File: config.mk
export PLATFORM = asap7
export DESIGN_NAME = tdm_demux
export DESIGN_NICKNAME = d
export VERILOG_FILES = /design/src/rtl/tdm_pkg.sv /design/src/rtl/tdm_slot_cnt.sv /design/src/rtl/tdm_demux.sv
export SDC_FILE = /design/constraint.sdc
export NUM_CORES = 1
export LEC_CHECK = 0
export ABC_AREA = 1
export BUFFER_PORTS_ARGS = -buffer_cell BUFx2_ASAP7_75t_R
export CELL_PAD_IN_SITES_DETAIL_PLACEMENT = 1
export CELL_PAD_IN_SITES_GLOBAL_PLACEMENT = 1
export CORE_AREA = 1 1 6.8 7
export CORNER = TC
export CTS_BUF_LIST = BUFx4_ASAP7_75t_R BUFx8_ASAP7_75t_R BUFx16f_ASAP7_75t_R
export DETAILED_ROUTE_END_ITERATION = 8
export DIE_AREA = 0 0 7.8 8
export GPL_ROUTABILITY_DRIVEN = 0
export PLACE_DENSITY_LB_ADDON = 0.12
export SLEW_MARGIN = 5
export SYNTH_ARGS = -nofsm -noshare
export SYNTH_HDL_FRONTEND = slang
export SYNTH_SLANG_ARGS = --single-unit
File: constraint.sdc
# times in ps, capacitances in fF
create_clock -name clk -period 420 [get_ports clk]
set_input_delay 21 -clock clk [delete_from_list [all_inputs] [get_ports clk]]
set_output_delay 21 -clock clk [all_outputs]
set_load 5 [all_outputs]
File: src/rtl/tdm_pkg.sv
// Shared types and constants for the TDM demultiplexer.
// Define TDM_DEMUX_PARITY_EN to append a parity slot to every frame.
package tdm_pkg;

    typedef enum logic [0:0] {
        StHunt,
        StSync
    } state_e;

    localparam int unsigned NUM_CH = 4;
    localparam int unsigned SLOT_W = 3;

`ifdef TDM_DEMUX_PARITY_EN
    localparam int unsigned LAST_SLOT = 4;
`else
    localparam int unsigned LAST_SLOT = 3;
`endif

    localparam logic [SLOT_W-1:0] LAST_IDX = SLOT_W'(LAST_SLOT);

endpackage

File: src/rtl/tdm_slot_cnt.sv
// Slot counter for the TDM demultiplexer: advances and wraps at the last slot,
// or loads slot 1 when a new frame is aligned on a frame_sync sample.
module tdm_slot_cnt
    import tdm_pkg::*;
(
    input  logic              clk_i,
    input  logic              rst_ni,
    input  logic              load_i,
    input  logic              adv_i,
    output logic [SLOT_W-1:0] slot_o
);

    logic [SLOT_W-1:0] slot_q, slot_d;

    always_comb begin
        slot_d = slot_q;
        if (load_i) begin
            slot_d = SLOT_W'(1);
        end else if (adv_i) begin
            slot_d = (slot_q == LAST_IDX) ? '0 : slot_q + SLOT_W'(1);
        end
    end

    always_ff @(posedge clk_i or negedge rst_ni) begin
        if (!rst_ni) begin
            slot_q <= '0;
        end else begin
            slot_q <= slot_d;
        end
    end

    assign slot_o = slot_q;

endmodule

File: src/rtl/tdm_demux.sv
// Four-channel TDM demultiplexer with frame-sync hunting and realignment.
// Define TDM_DEMUX_PARITY_EN for a fifth slot carrying the XOR of the four channels.
module tdm_demux
    import tdm_pkg::*;
#(
    parameter int unsigned W = 1
) (
    input  logic         clk,
    input  logic         rst_n,
    input  logic         en,
    input  logic         frame_sync,
    input  logic [W-1:0] data_in,
    output logic [W-1:0] d0,
    output logic [W-1:0] d1,
    output logic [W-1:0] d2,
    output logic [W-1:0] d3,
    output logic         frame_valid,
    output logic         sync_err,
    output logic         parity_err,
    output logic         locked
);

    state_e            state_q, state_d;
    logic [SLOT_W-1:0] slot;
    logic              slot_load, slot_adv;
    // The last slot is consumed straight from data_in, so it needs no shadow.
    logic [W-1:0]      shadow_q [LAST_SLOT];
    logic [W-1:0]      shadow_d [LAST_SLOT];
    logic [W-1:0]      d_q [NUM_CH];
    logic [W-1:0]      d_d [NUM_CH];
    logic              frame_valid_q, frame_valid_d;
    logic              sync_err_q, sync_err_d;

`ifdef TDM_DEMUX_PARITY_EN
    logic              parity_err_q, parity_err_d;
    logic [W-1:0]      exp_parity;
    assign exp_parity = shadow_q[0] ^ shadow_q[1] ^ shadow_q[2] ^ shadow_q[3];
`endif

    tdm_slot_cnt u_slot_cnt (
        .clk_i  (clk),
        .rst_ni (rst_n),
        .load_i (slot_load),
        .adv_i  (slot_adv),
        .slot_o (slot)
    );

    always_comb begin
        state_d       = state_q;
        shadow_d      = shadow_q;
        d_d           = d_q;
        frame_valid_d = 1'b0;
        sync_err_d    = 1'b0;
`ifdef TDM_DEMUX_PARITY_EN
        parity_err_d  = 1'b0;
`endif
        slot_load     = 1'b0;
        slot_adv      = 1'b0;
        if (en) begin
            unique case (state_q)
                StHunt: begin
                    if (frame_sync) begin
                        shadow_d[0] = data_in;
                        slot_load   = 1'b1;
                        state_d     = StSync;
                    end
                end
                StSync: begin
                    if (frame_sync && (slot != '0)) begin
                        // Realign: the new sample becomes slot 0 of a fresh frame.
                        sync_err_d  = 1'b1;
                        shadow_d[0] = data_in;
                        slot_load   = 1'b1;
                    end else begin
                        slot_adv = 1'b1;
                        for (int unsigned i = 0; i < LAST_SLOT; i++) begin
                            if (slot == SLOT_W'(i)) begin
                                shadow_d[i] = data_in;
                            end
                        end
                        if (slot == LAST_IDX) begin
`ifdef TDM_DEMUX_PARITY_EN
                            if (data_in == exp_parity) begin
                                for (int unsigned i = 0; i < NUM_CH; i++) begin
                                    d_d[i] = shadow_q[i];
                                end
                                frame_valid_d = 1'b1;
                            end else begin
                                parity_err_d = 1'b1;
                            end
`else
                            d_d[0]        = shadow_q[0];
                            d_d[1]        = shadow_q[1];
                            d_d[2]        = shadow_q[2];
                            d_d[3]        = data_in;
                            frame_valid_d = 1'b1;
`endif
                        end
                    end
                end
                default: state_d = StHunt;
            endcase
        end
    end

    always_ff @(posedge clk or negedge rst_n) begin
        if (!rst_n) begin
            state_q       <= StHunt;
            shadow_q      <= '{default: '0};
            d_q           <= '{default: '0};
            frame_valid_q <= 1'b0;
            sync_err_q    <= 1'b0;
        end else begin
            state_q       <= state_d;
            shadow_q      <= shadow_d;
            d_q           <= d_d;
            frame_valid_q <= frame_valid_d;
            sync_err_q    <= sync_err_d;
        end
    end

`ifdef TDM_DEMUX_PARITY_EN
    always_ff @(posedge clk or negedge rst_n) begin
        if (!rst_n) begin
            parity_err_q <= 1'b0;
        end else begin
            parity_err_q <= parity_err_d;
        end
    end
    assign parity_err = parity_err_q;
`else
    assign parity_err = 1'b0;
`endif

    assign d0          = d_q[0];
    assign d1          = d_q[1];
    assign d2          = d_q[2];
    assign d3          = d_q[3];
    assign frame_valid = frame_valid_q;
    assign sync_err    = sync_err_q;
    assign locked      = (state_q == StSync);

endmodule

-- Word level (Yosys, flattened, before mapping)
Cells that the tools add are included.
- logic and storage cells: 48
- output and inout port bits: 8
- register bits after elaboration: 13
- input port bits: 5
- bitwise gates (word level): 2
- eq/ne operators: 5
- multiplexer cells: 21
- reductions and logical operators: 8
- add/sub/neg operators: 1
- operators with widths (operator ; count):
    1-bit two-way mux ; 16
    4-bit AND reduction ; 3
    3-bit two-way mux ; 3
    3-bit by 2-bit equality test with 1-bit output (second input constant) ; 2
    1-bit case mux with 2 select lines ; 2
    3-bit by 1-bit adder with 3-bit output (second input constant) ; 1
    3-bit by 1-bit equality test with 1-bit output (second input constant) ; 1
    3-bit zero test ; 1
    3-bit by 1-bit inequality test with 1-bit output (second input constant) ; 1
    3-bit AND reduction ; 1
    3-bit nonzero test ; 1
    2-bit inequality test (second input constant) ; 1
    1-bit NOT ; 2
    2-bit nonzero test ; 1
    1-bit logical AND ; 1

-- Depth between registers and ports, before layout
Gate-level depths: netlist of the first run.
- depth after elaboration: 7
- mapped depth: 6

-- Modules after synthesis
Synthesis of the first run repeated with hierarchy kept, for this count alone.
- cell total of the unflattened synthesis: 85
- area, all modules: 12.116 µm²
- by module, submodules not included (module ; sequential area each (µm²) ; area an instance (µm²) ; cells each ; times used):
    tdm_demux ; 3.791 ; 9.856 ; 69 ; 1
    tdm_slot_cnt ; 1.137 ; 2.260 ; 16 ; 1

-- Worst setup path before layout of the first run
OpenSTA, ideal clock, no wires.
- path type: reg-to-reg
- from: register state_q (netlist: locked)
- to: register u_slot_cnt.slot_q[0] (netlist: u_slot_cnt.slot_o[0])
- arrival: 187.1 ps
- cell stages (with the launch flop): 7
- library setup time: 24.1 ps
- clock period less this slack: 211.2 ps
- setup slack: 208.8 ps
- path through: DFFASRHQNx1 > INVx4 > NAND2x2 > INVx4 > NOR2x1 > XOR2x2 > NAND2x1
- longest elaborated chain between the ends: 4
- elaborated cells on any way between the ends: 7
- those cells by class: mux (5); bitwise (1); reduce/logical (1)
- ends and longest elaborated chain (what ; RTL line ; RTL):
    start: declaration ; tdm_demux.sv:23 ; state_e state_q, state_d;
    start signal: assignment ; tdm_demux.sv:108 ; state_q <= StHunt;
    start signal: assignment ; tdm_demux.sv:114 ; state_q <= state_d;
    1-bit NOT ; n/a ;
    1-bit case mux with 2 select lines ; tdm_demux.sv:60 ; unique case (state_q)
    1-bit two-way mux ; tdm_demux.sv:59 ; if (en) begin
    3-bit two-way mux or 2-bit nonzero test (tied branches) ; n/a ;
    end signal: assignment ; tdm_slot_cnt.sv:28 ; slot_q <= slot_d;
    end: declaration ; tdm_slot_cnt.sv:13 ; logic [SLOT_W-1:0] slot_q, slot_d;
Parallel ways exist; a longest one is shown, timed or not.
A chain may end at the register's enable or synchronous reset.

-- Worst setup path after layout of the first run
- from: register u_slot_cnt.slot_q[0] (netlist: u_slot_cnt.slot_o[0])
- to: register d_q, in the netlist d1
- longest elaborated chain between the ends: 4
- elaborated cells on any way between the ends: 5
- those cells by class: eq/ne (1); bitwise (1); reduce/logical (3)
- ends and longest elaborated chain (what ; RTL line ; RTL):
    3-bit nonzero test ; tdm_demux.sv:69 ; if (frame_sync && (slot != '0)) begin
    1-bit logical AND ; tdm_demux.sv:69 ;
    1-bit NOT (no line) ; n/a ;
    4-bit AND reduction (no line) (*) ; n/a ;
    end signal: assignment ; tdm_demux.sv:110 ; d_q <= '{default: '0};
    end signal: assignment ; tdm_demux.sv:116 ; d_q <= d_d;
    end: declaration ; tdm_demux.sv:29 ; logic [W-1:0] d_q [NUM_CH];
Mark *: on every way between the ends. The rest lies on a longest branch, timed or not.

==> results of run 1 <==
-- critical path, stage by stage (launching register included) --
cell	delay [ps]
DFFASRHQNx1	89
NAND2x2	29
AOI21x1	28
NAND3x2	32
NOR2x1	18
NOR2x1	11
-- worst max-delay path by stage --
| stage | startpoint | cells past startpoint | endpoint | slack [ps] |
|---|---|---|---|---|
| CTS | u_slot_cnt.slot_o[0] | 4 | shadow_q[1] | 192 |
| global placement | u_slot_cnt.slot_o[0] | 5 | d3 | 192 |
| floorplan | locked | 6 | u_slot_cnt.slot_o[0] | 209 |
| detailed placement | u_slot_cnt.slot_o[0] | 5 | d1 | 193 |
| global route | u_slot_cnt.slot_o[0] | 5 | d0 | 183 |
| finish | u_slot_cnt.slot_o[0] | 5 | d1 | 193 |
-- metrics by stage --
stage	total power, mW	hold WS [ps]	util	setup slack [ps]	instances
after detailed placement	0.1493	29.52	0.4106	192.8	140
after CTS	0.1793	5.310	0.4344	192.2	149
after floorplan	0.1413	-0.1627	-	208.8	90
final	0.1770	4.611	0.4344	192.7	149
after global placement	0.1487	29.62	0.4106	191.8	140
after global routing	0.1847	5.793	0.4344	183.3	149
-- repair_timing --
action / in CTS / in global routing
hold endpoints to repair: 17 / 0
setup buffers: 0 / 0
endpoints found under the setup margin: 0 / 0
hold buffers: 5 / 0
-- synthesized netlist by cell type, drive strengths merged --
cell type  instances
INV               17
NOR2              16
DFFASRHQN         13
AOI21              7
NAND2              5
OAI21              5
NAND3              4
BUF                3
AND2               1
AND3               1
AO21               1
AO221              1
AOI211             1
TIEHI              1
TIELO              1
XOR2               1
-- cell usage in the layout (no fill, tap or decap) --
| cell | synthesis | layout |
|---|---|---|
| NAND2x2 | 2 | 2 |
| AND2x2 | 1 | 1 |
| NOR2x2 | 1 | 1 |
| INVx4 | 2 | 2 |
| NAND2x1 | 3 | 3 |
| NAND3x2 | 1 | 1 |
| AOI211x1 | 1 | 1 |
| BUFx4 | 0 | 4 |
| TIELOx1 | 1 | 1 |
| NOR2x1 | 15 | 15 |
| INVx1 | 15 | 15 |
| BUFx2 | 1 | 16 |
| AO21x1 | 1 | 1 |
| AND3x1 | 1 | 1 |
| TIEHIx1 | 1 | 13 |
| XOR2x2 | 1 | 1 |
| NAND3x1 | 3 | 3 |
| DFFASRHQNx1 | 13 | 13 |
| OAI21x1 | 5 | 5 |
| AOI21x1 | 7 | 7 |
| AO221x1 | 1 | 1 |
-- flip-flops by register name, summed over array words and instances (netlist names) --
name / cells
u_slot_cnt.slot_o: 3
shadow_q: 3
d3: 1
d1: 1
locked: 1
d0: 1
d2: 1
frame_valid: 1
sync_err: 1
-- kinds of logic (layout without fill, tap and decap cells) --
family	Yosys count	count (layout)
DFF	13	13
AOI/OAI and AO/OA	15	15
other	2	14
xor gates and xnor gates	1	1
and+or+nand+nor	27	27
buffers and inverters	20	37
-- final cells by class --
type,instances,area [um2]
Clock buffer,4,0.4082
Fill cell,220,18.36
Inverter,17,0.8311
Multi-Input combinational cell,43,4.928
Sequential cell,13,4.928
Tap cell,42,1.225
Tie cell,14,0.6124
Timing Repair Buffer,16,1.166
-- metal layers --
layer / up-vias / global-route usage
M1: 278 / -
M3: 29 / 0.08128
M4: 10 / 0.01558
M2: 423 / 0.08625
M6: 0 / 0
M5: 0 / 0.01854
M7: - / 0
-- power groups by stage --
stage,combinational (mW),clock [mW],sequential (mW)
2_1_floorplan,0.0826,0,0.0586
6_report,0.0834,0.0290,0.0646
4_1_cts,0.0846,0.0299,0.0648
3_5_place_dp,0.0836,0,0.0657
3_3_place_gp,0.0832,0,0.0655
5_1_grt,0.0879,0.0312,0.0656
==> out/metrics.yaml, run 1 <==
final_layout:
  area_growth_pct: 26.57
  antenna_cells: 0
  nets: 113
  drive_gt1_frac: 0.2617
  stdcell_area_um2: 14.10
worst_hold_path:
  hold_class: "in2async"
pwr:
  pwr-share-clk: 0.164
  vdd_drop_max_mv: 5.570
  p_comb_frac: 0.471
  seqPwrFrac: 0.365
  powerDensity_mw_per_mm2: 12550
  switching_share: 0.4440
  p_sw_uw: 78.57
  p_int_uw: 98.38
  p_leak_nw: 8.055
timing:
  setup_tns_ps: 0
  skew_ps: 1.712
  rsz0062_at_grt: "no"
  worst_pin_slew_ps: 101.8
  max_freq_mhz: 4399
  report.final.slew_viol_count: 0
  min_period_ps: 227.3
  finalSetupViolCount: 0
  maxSlewHeadroom: 0.6820
  post-route-period-util: 0.5413
  hold_viol: 0
worst_setup_path:
  r2r_slack_ps: 193
  reg2reg_depth: 5
  critPathArrivalTime_ps: 259
  startpoint_type: "register"
  timing.critical_path.to_type: "register"
  crit_type: "reg2reg"
  r2r-start: "u_slot_cnt.slot_o[0]"
  required_ps: 452
  crit_fanout: 5
  regToRegEndpoint: "d1"
route:
  vias: 740
  drc: 0
  m2_length_um: 75
  drt-initial-drc-count: 8
  antenna_left: 0
  route.final.wire_length_um: 187
  wl_m4_um: 14
  wl_per_cell_um: 1.255
  m3_wirelength_um: 90
  via_per_inst: 4.966
  drt_pass1_iterations: 2
  dr.max_layer_used: "M5"
synthesis:
  ys_warn_count: 1
  ys_ff_latch: 13
  yosysTopAreaCell: "DFFASRHQNx1"
  synth-adder-area-share: 0
  netlist_area_um2: 11.14
  ys_types: 21
  syn_area_per_cell_um2: 0.1428
  synth.area.top_cells: "DFFASRHQNx1 44%, NOR2x1 12%, AOI21x1 7.3%"
  synth_seq_area_share: 0.4424
  synth_top_area_share: 0.4424
  synthSimpleGateAreaFrac: 0.2657
  synth_comb_area_leader: "simple AND/OR/NAND/NOR gates"
  synth_xor_area_frac: 0.01440
  syn_inst: 78
  synth_compound_area_frac: 0.1623
placement:
  io_buffers: 11
  dpl.hpwl_um: 148.1
  post_dp_cell_area_um2: 13.33
die:
  die-area_um2: 62.40
  ios: 13
  die_h_um: 8
  rows: 21
  start_util: 0.3432
  core_um2: 32.46
  die_w_um: 7.800
grt:
  grt_pass1_wl_um: 324
  grtUsageTotal: 0.04097
  first_global_vias: 743
  grt_max_degree: 14
  grt_overflow_total: 0
cts:
  cts_sinks: 13
  path_clk_slew_ps: 17
  numCtsBuffers: 3
  cts_tree: "built"
  clock_latency_ps: 49
  htree_levels: 1
  root_buffer: "BUFx4"
  cts-resized-gates: 0
  clock_path_buffers: 2
flow_run:
  maxCapViolCount: 0
run_status:
  status: "complete, no violations"
(Power assumes the default switching activity.)
==> run 2, diff against run 1 <==
Settings changed: ABC_AREA 1 to 0, CORE_AREA 1 1 6.8 7 to 1 1 6.3 6.5, DIE_AREA 0 0 7.8 8 to 0 0 7.3 7.5.
Clock period 420 ps to 185 ps, I/O delays scaled along.
==> run 2 against run 1 <==
  * The run now ends with setup timing unresolved
  * Area after synthesis decreased by 16%
  * Sequential power increased by 78%
  * Largest power group is now registers
  * Critical path type unchanged
  * Critical endpoint is now shadow_q[2]
  * Global-route usage increased by 0.83 points
==> out/metrics.yaml, run 2 <==
synthesis:
  synth_xor_area_frac: 0  # -0.01440
  synthTopCellsByCount: "14 x INVx1, 13 x DFFASRHQNx1, 7 x AO21x1"
  ys_ff_latch: 13  # unchanged
  synthSimpleGateAreaFrac: 0.1856  # -0.08006
  netlist_area_um2: 9.346  # -16%
  syn_area_per_cell_um2: 0.1395  # -2.3%
  synth_ff_type: "DFFASRHQNx1"
  syn_inst: 67  # -14%
  async_flop_share: 1.000  # unchanged
  synth.area.top_cells: "DFFASRHQNx1 53%, AO21x1 6.6%, INVx1 6.6%"
  ys_warn_count: 1  # unchanged
  synth_comb_area_leader: "simple AND/OR/NAND/NOR gates"
  synth-adder-area-share: 0  # unchanged
  yosysMostFrequentCell: "INVx1"
  synth_compound_area_frac: 0.1576  # -0.004737
  synth_seq_area_share: 0.5273  # +0.08489
  ys_types: 21  # unchanged
  yosysTopAreaCell: "DFFASRHQNx1"
  synth_top_area_share: 0.5273  # +0.08489
pwr:
  powerDensity_mw_per_mm2: 21200  # +69%
  p_leak_nw: 9.777  # +21%
  vdd_drop_max_mv: 7.974  # +43%
worst_setup_path:
  slowest_delay_ps: 77  # -12 ps
  required_ps: 219  # -233 ps
  crit_fanout: 5  # unchanged
  slowest_stage: "DFFASRHQNx1"
  crit_type: "reg2reg"
  startpoint: "locked"
  worst-path-buf-inv: 2  # +2
  r2r-start: "locked"
  path_cells: "INVx2 -> BUFx6f -> AO21x1 -> AND3x1 -> OR2x2"
  cp_top_family: "flip-flops"
  timing.critical_path.to_type: "register"
  critPathArrivalTime_ps: 231  # -28 ps
  startpoint_type: "register"
placement:
  post_dp_cell_area_um2: 12.10  # -9.2%
  pre_cts_slack_ps: -23.67  # -216.5 ps
  io_buffers: 11  # unchanged
  dpl.hpwl_um: 143.5  # -3.1%
worst_hold_path:
  min-delay-start: "data_in"
  hold_class: "in2reg"
timing:
  worst_pin_slew_ps: 58.66  # -43.09 ps
  hold_viol: 0  # unchanged
  rsz0062_at_grt: "yes"
  min_period_ps: 197.4  # -29.93 ps
  maxSlewHeadroom: 0.8167  # +0.1347
  max_freq_mhz: 5066  # +15%
  post-route-period-util: 1.067  # +0.5258
  setup_tns_ps: -85.89  # -85.89 ps
  report.final.slew_viol_count: 0  # unchanged
  hold_slack_ps: 2.377  # -2.234 ps
  finalSetupViolCount: 10  # +10
  setup_ws_ps: -12.40  # -205.1 ps
  skew_ps: 1.859  # +0.1465 ps
die:
  ios: 13  # unchanged
  core_um2: 28.29  # -13%
  start_util: 0.3304  # -0.01279
  die-area_um2: 54.75  # -12%
  die_w_um: 7.300  # -6.4%
  rows: 20  # -4.8%
  die_h_um: 7.500  # -6.3%
cts:
  numCtsBuffers: 3  # unchanged
  cts_tree: "built"
  clock_path_buffers: 2  # unchanged
  clock_latency_ps: 49  # about the same
  path_clk_slew_ps: 17  # about the same
  root_buffer: "BUFx4"
  htree_levels: 1  # unchanged
  cts_sinks: 13  # unchanged
final_layout:
  stdcell_area_um2: 13.76  # -2.4%
  antenna_cells: 0  # unchanged
  drive_gt1_frac: 0.4057  # +0.1440
  final_common_cell: "BUFx2"
  area_growth_pct: 47.27
  nets: 112  # -0.88%
  layout_common_cells: "15 x BUFx2, 13 x INVx1, 13 x DFFASRHQNx1, 13 x TIEHIx1, 8 x BUFx3"
  final_core_util: 0.4866  # +0.05219
grt:
  use_m3: 0.09492  # +0.01363
  grtUsagem4: 0.01821  # +0.002628
  first_global_vias: 733  # -1.3%
  grtUsageTotal: 0.04930  # +0.008326
  grt_overflow_total: 0  # unchanged
  grt_busiest_layer: "M2"
  grt_use_m2: 0.1089  # +0.02262
  grt_max_degree: 14  # unchanged
  grt_pass1_wl_um: 338  # +4.3%
run_status:
  violations: "setup timing"
  status: "complete, but fails checks"
route:
  vias: 696  # -5.9%
  via_per_inst: 4.767  # -4.0%
  route.final.wire_length_um: 192  # +2.7%
  drt-initial-drc-count: 14  # +6
  antenna_left: 0  # unchanged
  wl_per_cell_um: 1.315  # +4.8%
  drc: 0  # unchanged
  drt_pass1_iterations: 2  # unchanged
flow_run:
  maxCapViolCount: 0  # unchanged
==> run 2: cell types whose count changed after synthesis, sizes merged, moves of 3 or more <==
| cell | change |
|---|---|
| NOR2 | -15 |
| AND3 | +3 |
| NAND3 | -4 |
| AO21 | +6 |
| OA21 | +5 |
| AOI21 | -5 |
| OAI21 | -5 |
==> run 2: stage by stage <==
stage               std cells  power, mW
floorplan                  79     0.1947
global placement          134     0.2226
detailed placement        134     0.2239
CTS                       145     0.2956
global route              146     0.3051
finish                    146     0.2917
==> run 2: layout make-up <==
class                   count  area [um2]
inverters                  16      0.7727
tie cells                  14      0.6124
well taps                  40       1.166
flip-flops and latches     13       4.928
multi-input cells          33       3.674
repair buffers             26       2.202
fillers                   207       14.52
clock buffers               4      0.4082
==> run 2: worst min-delay path, delay by kind of cell <==
kind                   cells  cell delay [ps]
and+or+nand+nor            2               37
buffers and inverters      1               19
==> run 2: path summary, 6_finish.rpt <==
path / cells after the start / to / slack (ps)
worst max-delay path: 5 / shadow_q[2] / -12
worst min-delay path: 3 / shadow_q[2] / 2
worst max register to register: 5 / shadow_q[2] / -12
worst min register to register: 2 / d1 / 71
max in group asynchronous: 4 / shadow_q[1] / 159
min in group asynchronous: 4 / u_slot_cnt.slot_o[2] / 8
==> run 2: logic make-up after synthesis <==
| family | after synthesis |
|---|---|
| buf+inv | 19 |
| simple gates | 18 |
| compound gates | 15 |
| flops | 13 |
| other cells | 2 |
==> run 2: per-layer routing <==
metal | share of wire | routed length [um]
M5 | 0.026 | 5
M4 | 0.063 | 12
M3 | 0.51 | 98
M2 | 0.39 | 75
M7 | 0 | 0
M6 | 0 | 0
==> run 2: where the power goes <==
group	internal [mW]	leakage, nW	switching (mW)
registers	0.104	2.26	0.0110
logic	0.0487	7.04	0.0630
clock network	0.0387	0.477	0.0268
==> run 2: timing repair <==
| item | in CTS | in global routing |
|---|---|---|
| setup buffers | 2 | 1 |
| hold buffers | 5 | 0 |
| pin swaps | 4 | 0 |
| resized for setup | 6 | 1 |
| hold endpoints to repair | 16 | 0 |
| endpoints found under the setup margin | 10 | 10 |
==> run 3, diff against run 2 <==
Settings changed: GPL_TIMING_DRIVEN set to 0.
Clock period 185 ps to 203 ps, I/O delays scaled along.
==> run 3 against run 2 <==
  * The run still ends with setup timing unresolved
  * Sequential cell count did not move
  * First-iteration DRC count grew 43%
  * Clock skew about the same
  * Combinational power decreased by 9.8%
  * Cell area fell by 1.8%
  * Sequential power shrank 9%
  * Maximum frequency down 2.9%
  * Clock power down 9.9%
  * Critical endpoint is now d3
  * Largest power group unchanged
==> out/metrics.yaml, run 3 (synthesized netlist as in run 2, its figures left out) <==
worst_setup_path:
  timing.critical_path.to_type: "register"
  crit_fanout: 8  # +3
  slowest_delay_ps: 78  # about the same
  required_ps: 235  # +16 ps
  worst-path-buf-inv: 1  # -1
  crit_type: "reg2reg"
  startpoint_type: "register"
  critPathArrivalTime_ps: 235  # +4 ps
  slowest_stage: "DFFASRHQNx1"
  cp_top_family: "flip-flops"
  path_cells: "NOR2x1 -> AND5x1 -> BUFx6f -> OA21x2"
final_layout:
  multi_input_area_um2: 3.324  # -9.5%
  instances_no_fill: 147  # +0.68%
  register_area_um2: 4.928  # unchanged
  antenna_cells: 0  # unchanged
  final_common_cell: "BUFx2"
  final_core_util: 0.4778  # -0.008763
  layout_common_cells: "17 x BUFx2, 14 x INVx1, 13 x DFFASRHQNx1, 13 x TIEHIx1, 7 x AO21x1"
  nets: 113  # +0.89%
  drive_gt1_frac: 0.3832  # -0.02248
  area_growth_pct: 44.61
  num-fill-cells: 207  # unchanged
timing:
  max_freq_mhz: 4920  # -2.9%
  report.final.slew_viol_count: 0  # unchanged
  worst_pin_slew_ps: 58.18  # -0.4861 ps
  hold_viol: 0  # unchanged
  setup_ws_ps: -0.2381  # +12.17 ps
  min_period_ps: 203.2  # +5.834 ps
  rsz0062_at_grt: "yes"
  setup_tns_ps: -0.3861  # +85.50 ps
  maxSlewHeadroom: 0.8182  # +0.001519
  hold_slack_ps: 2.463  # +0.08624 ps
  post-route-period-util: 1.001  # -0.06588
  skew_ps: 1.880  # +0.02067 ps
  finalSetupViolCount: 3  # -7
die:
  die_h_um: 7.500  # unchanged
  start_util: 0.3304  # unchanged
  die_w_um: 7.300  # unchanged
  rows: 20  # unchanged
  ios: 13  # unchanged
  die-area_um2: 54.75  # unchanged
  core_um2: 28.29  # unchanged
pwr:
  powerDensity_mw_per_mm2: 19600  # -7.5%
  p_leak_nw: 9.610  # -1.7%
  power_uw: 264.9  # -9.2%
  vdd_drop_max_mv: 6.668  # -16%
route:
  drc: 0  # unchanged
  route.final.wire_length_um: 171  # -11%
  vias: 702  # +0.86%
  wl_per_cell_um: 1.163  # -12%
  drt_pass1_iterations: 3  # +1
  antenna_left: 0  # unchanged
  drt-initial-drc-count: 20  # +6
  via_per_inst: 4.776  # +0.18%
worst_hold_path:
  hold_class: "in2reg"
flow_run:
  maxCapViolCount: 0  # unchanged
cts:
  numCtsBuffers: 3  # unchanged
  cts_sinks: 13  # unchanged
  path_clk_slew_ps: 17  # about the same
  cts_tree: "built"
  root_buffer: "BUFx4"
  clock_latency_ps: 48  # about the same
  htree_levels: 1  # unchanged
  clock_path_buffers: 2  # unchanged
placement:
  dpl.hpwl_um: 123.5  # -14%
  placed_cells: 129  # -3.7%
  io_buffers: 10  # -1
grt:
  grt_max_degree: 14  # unchanged
  grtUsageTotal: 0.04354  # -0.005756
  grt_pass1_wl_um: 300  # -11%
  grt_overflow_total: 0  # unchanged
  first_global_vias: 694  # -5.3%
run_status:
  status: "complete, but fails checks"
  violations: "setup timing"
run 3: cell types whose count changed in the layout (fill, tap and decap cells not counted), sizes merged:
cell / previous run / this run
BUF: 30 / 31
run 3: what timing repair did:
action                                  4_1_cts  5_1_grt
pin swaps                                     1        3
gates cloned                                  0        0
hold endpoints to repair                     18        0
endpoints found under the setup margin        7        7
hold buffers                                  7        0
gates resized for setup                       1        2
setup buffers                                 6        1
run 3: worst paths after layout:
path | from | to | slack, ps | depth (start not counted)
max | u_slot_cnt.slot_o[0] | d3 | -0.2 | 4
max in group asynchronous | rst_n | u_slot_cnt.slot_o[1] | 175 | 4
min reg2reg | shadow_q[1] | d1 | 70 | 2
min | data_in | shadow_q[2] | 2 | 3
min in group asynchronous | rst_n | sync_err | 9 | 4
max reg2reg | u_slot_cnt.slot_o[0] | d3 | -0.2 | 4
run 3: layout make-up:
cell class,count,share of cell area
Sequential cell,13,0.3646
Multi-Input combinational cell,33,0.2460
Timing Repair Buffer,24,0.1446
Tap cell,40,0.08630
Inverter,16,0.05609
Tie cell,14,0.04531
Clock buffer,4,0.03020
Buffer,3,0.02697
run 3: stage by stage:
| step | worst slack, ps | area [um2] |
|---|---|---|
| finish | -0.2381 | 13.52 |
| global route | -6.970 | 13.52 |
| CTS | -3.074 | 13.38 |
| detailed placement | -9.236 | 11.77 |
| global placement | -8.688 | 11.77 |
| floorplan | -10.08 | 9.871 |
run 3: worst register-to-register path, stage by stage (launching register included):
cell	delay [ps]
DFFASRHQNx1	78
NOR2x1	22
AND5x1	42
BUFx6f	23
OA21x2	22
run 3: report_power, final:
group	switching, mW	internal, mW
clock	0.0237	0.0352
combinational	0.0554	0.0460
sequential	0.0101	0.0944
total	0.0892	0.176
run 3: metal layers:
metal / track usage / up-vias / wire length [um] / part of all wire
M7: 0 / - / 0 / 0
M6: 0 / 0 / 0 / 0
M5: 0.02131 / 0 / 5 / 0.029
M4: 0.02217 / 9 / 13 / 0.076
M3: 0.07966 / 19 / 84 / 0.49
M2: 0.09287 / 389 / 68 / 0.40
M1: - / 285 / - / -
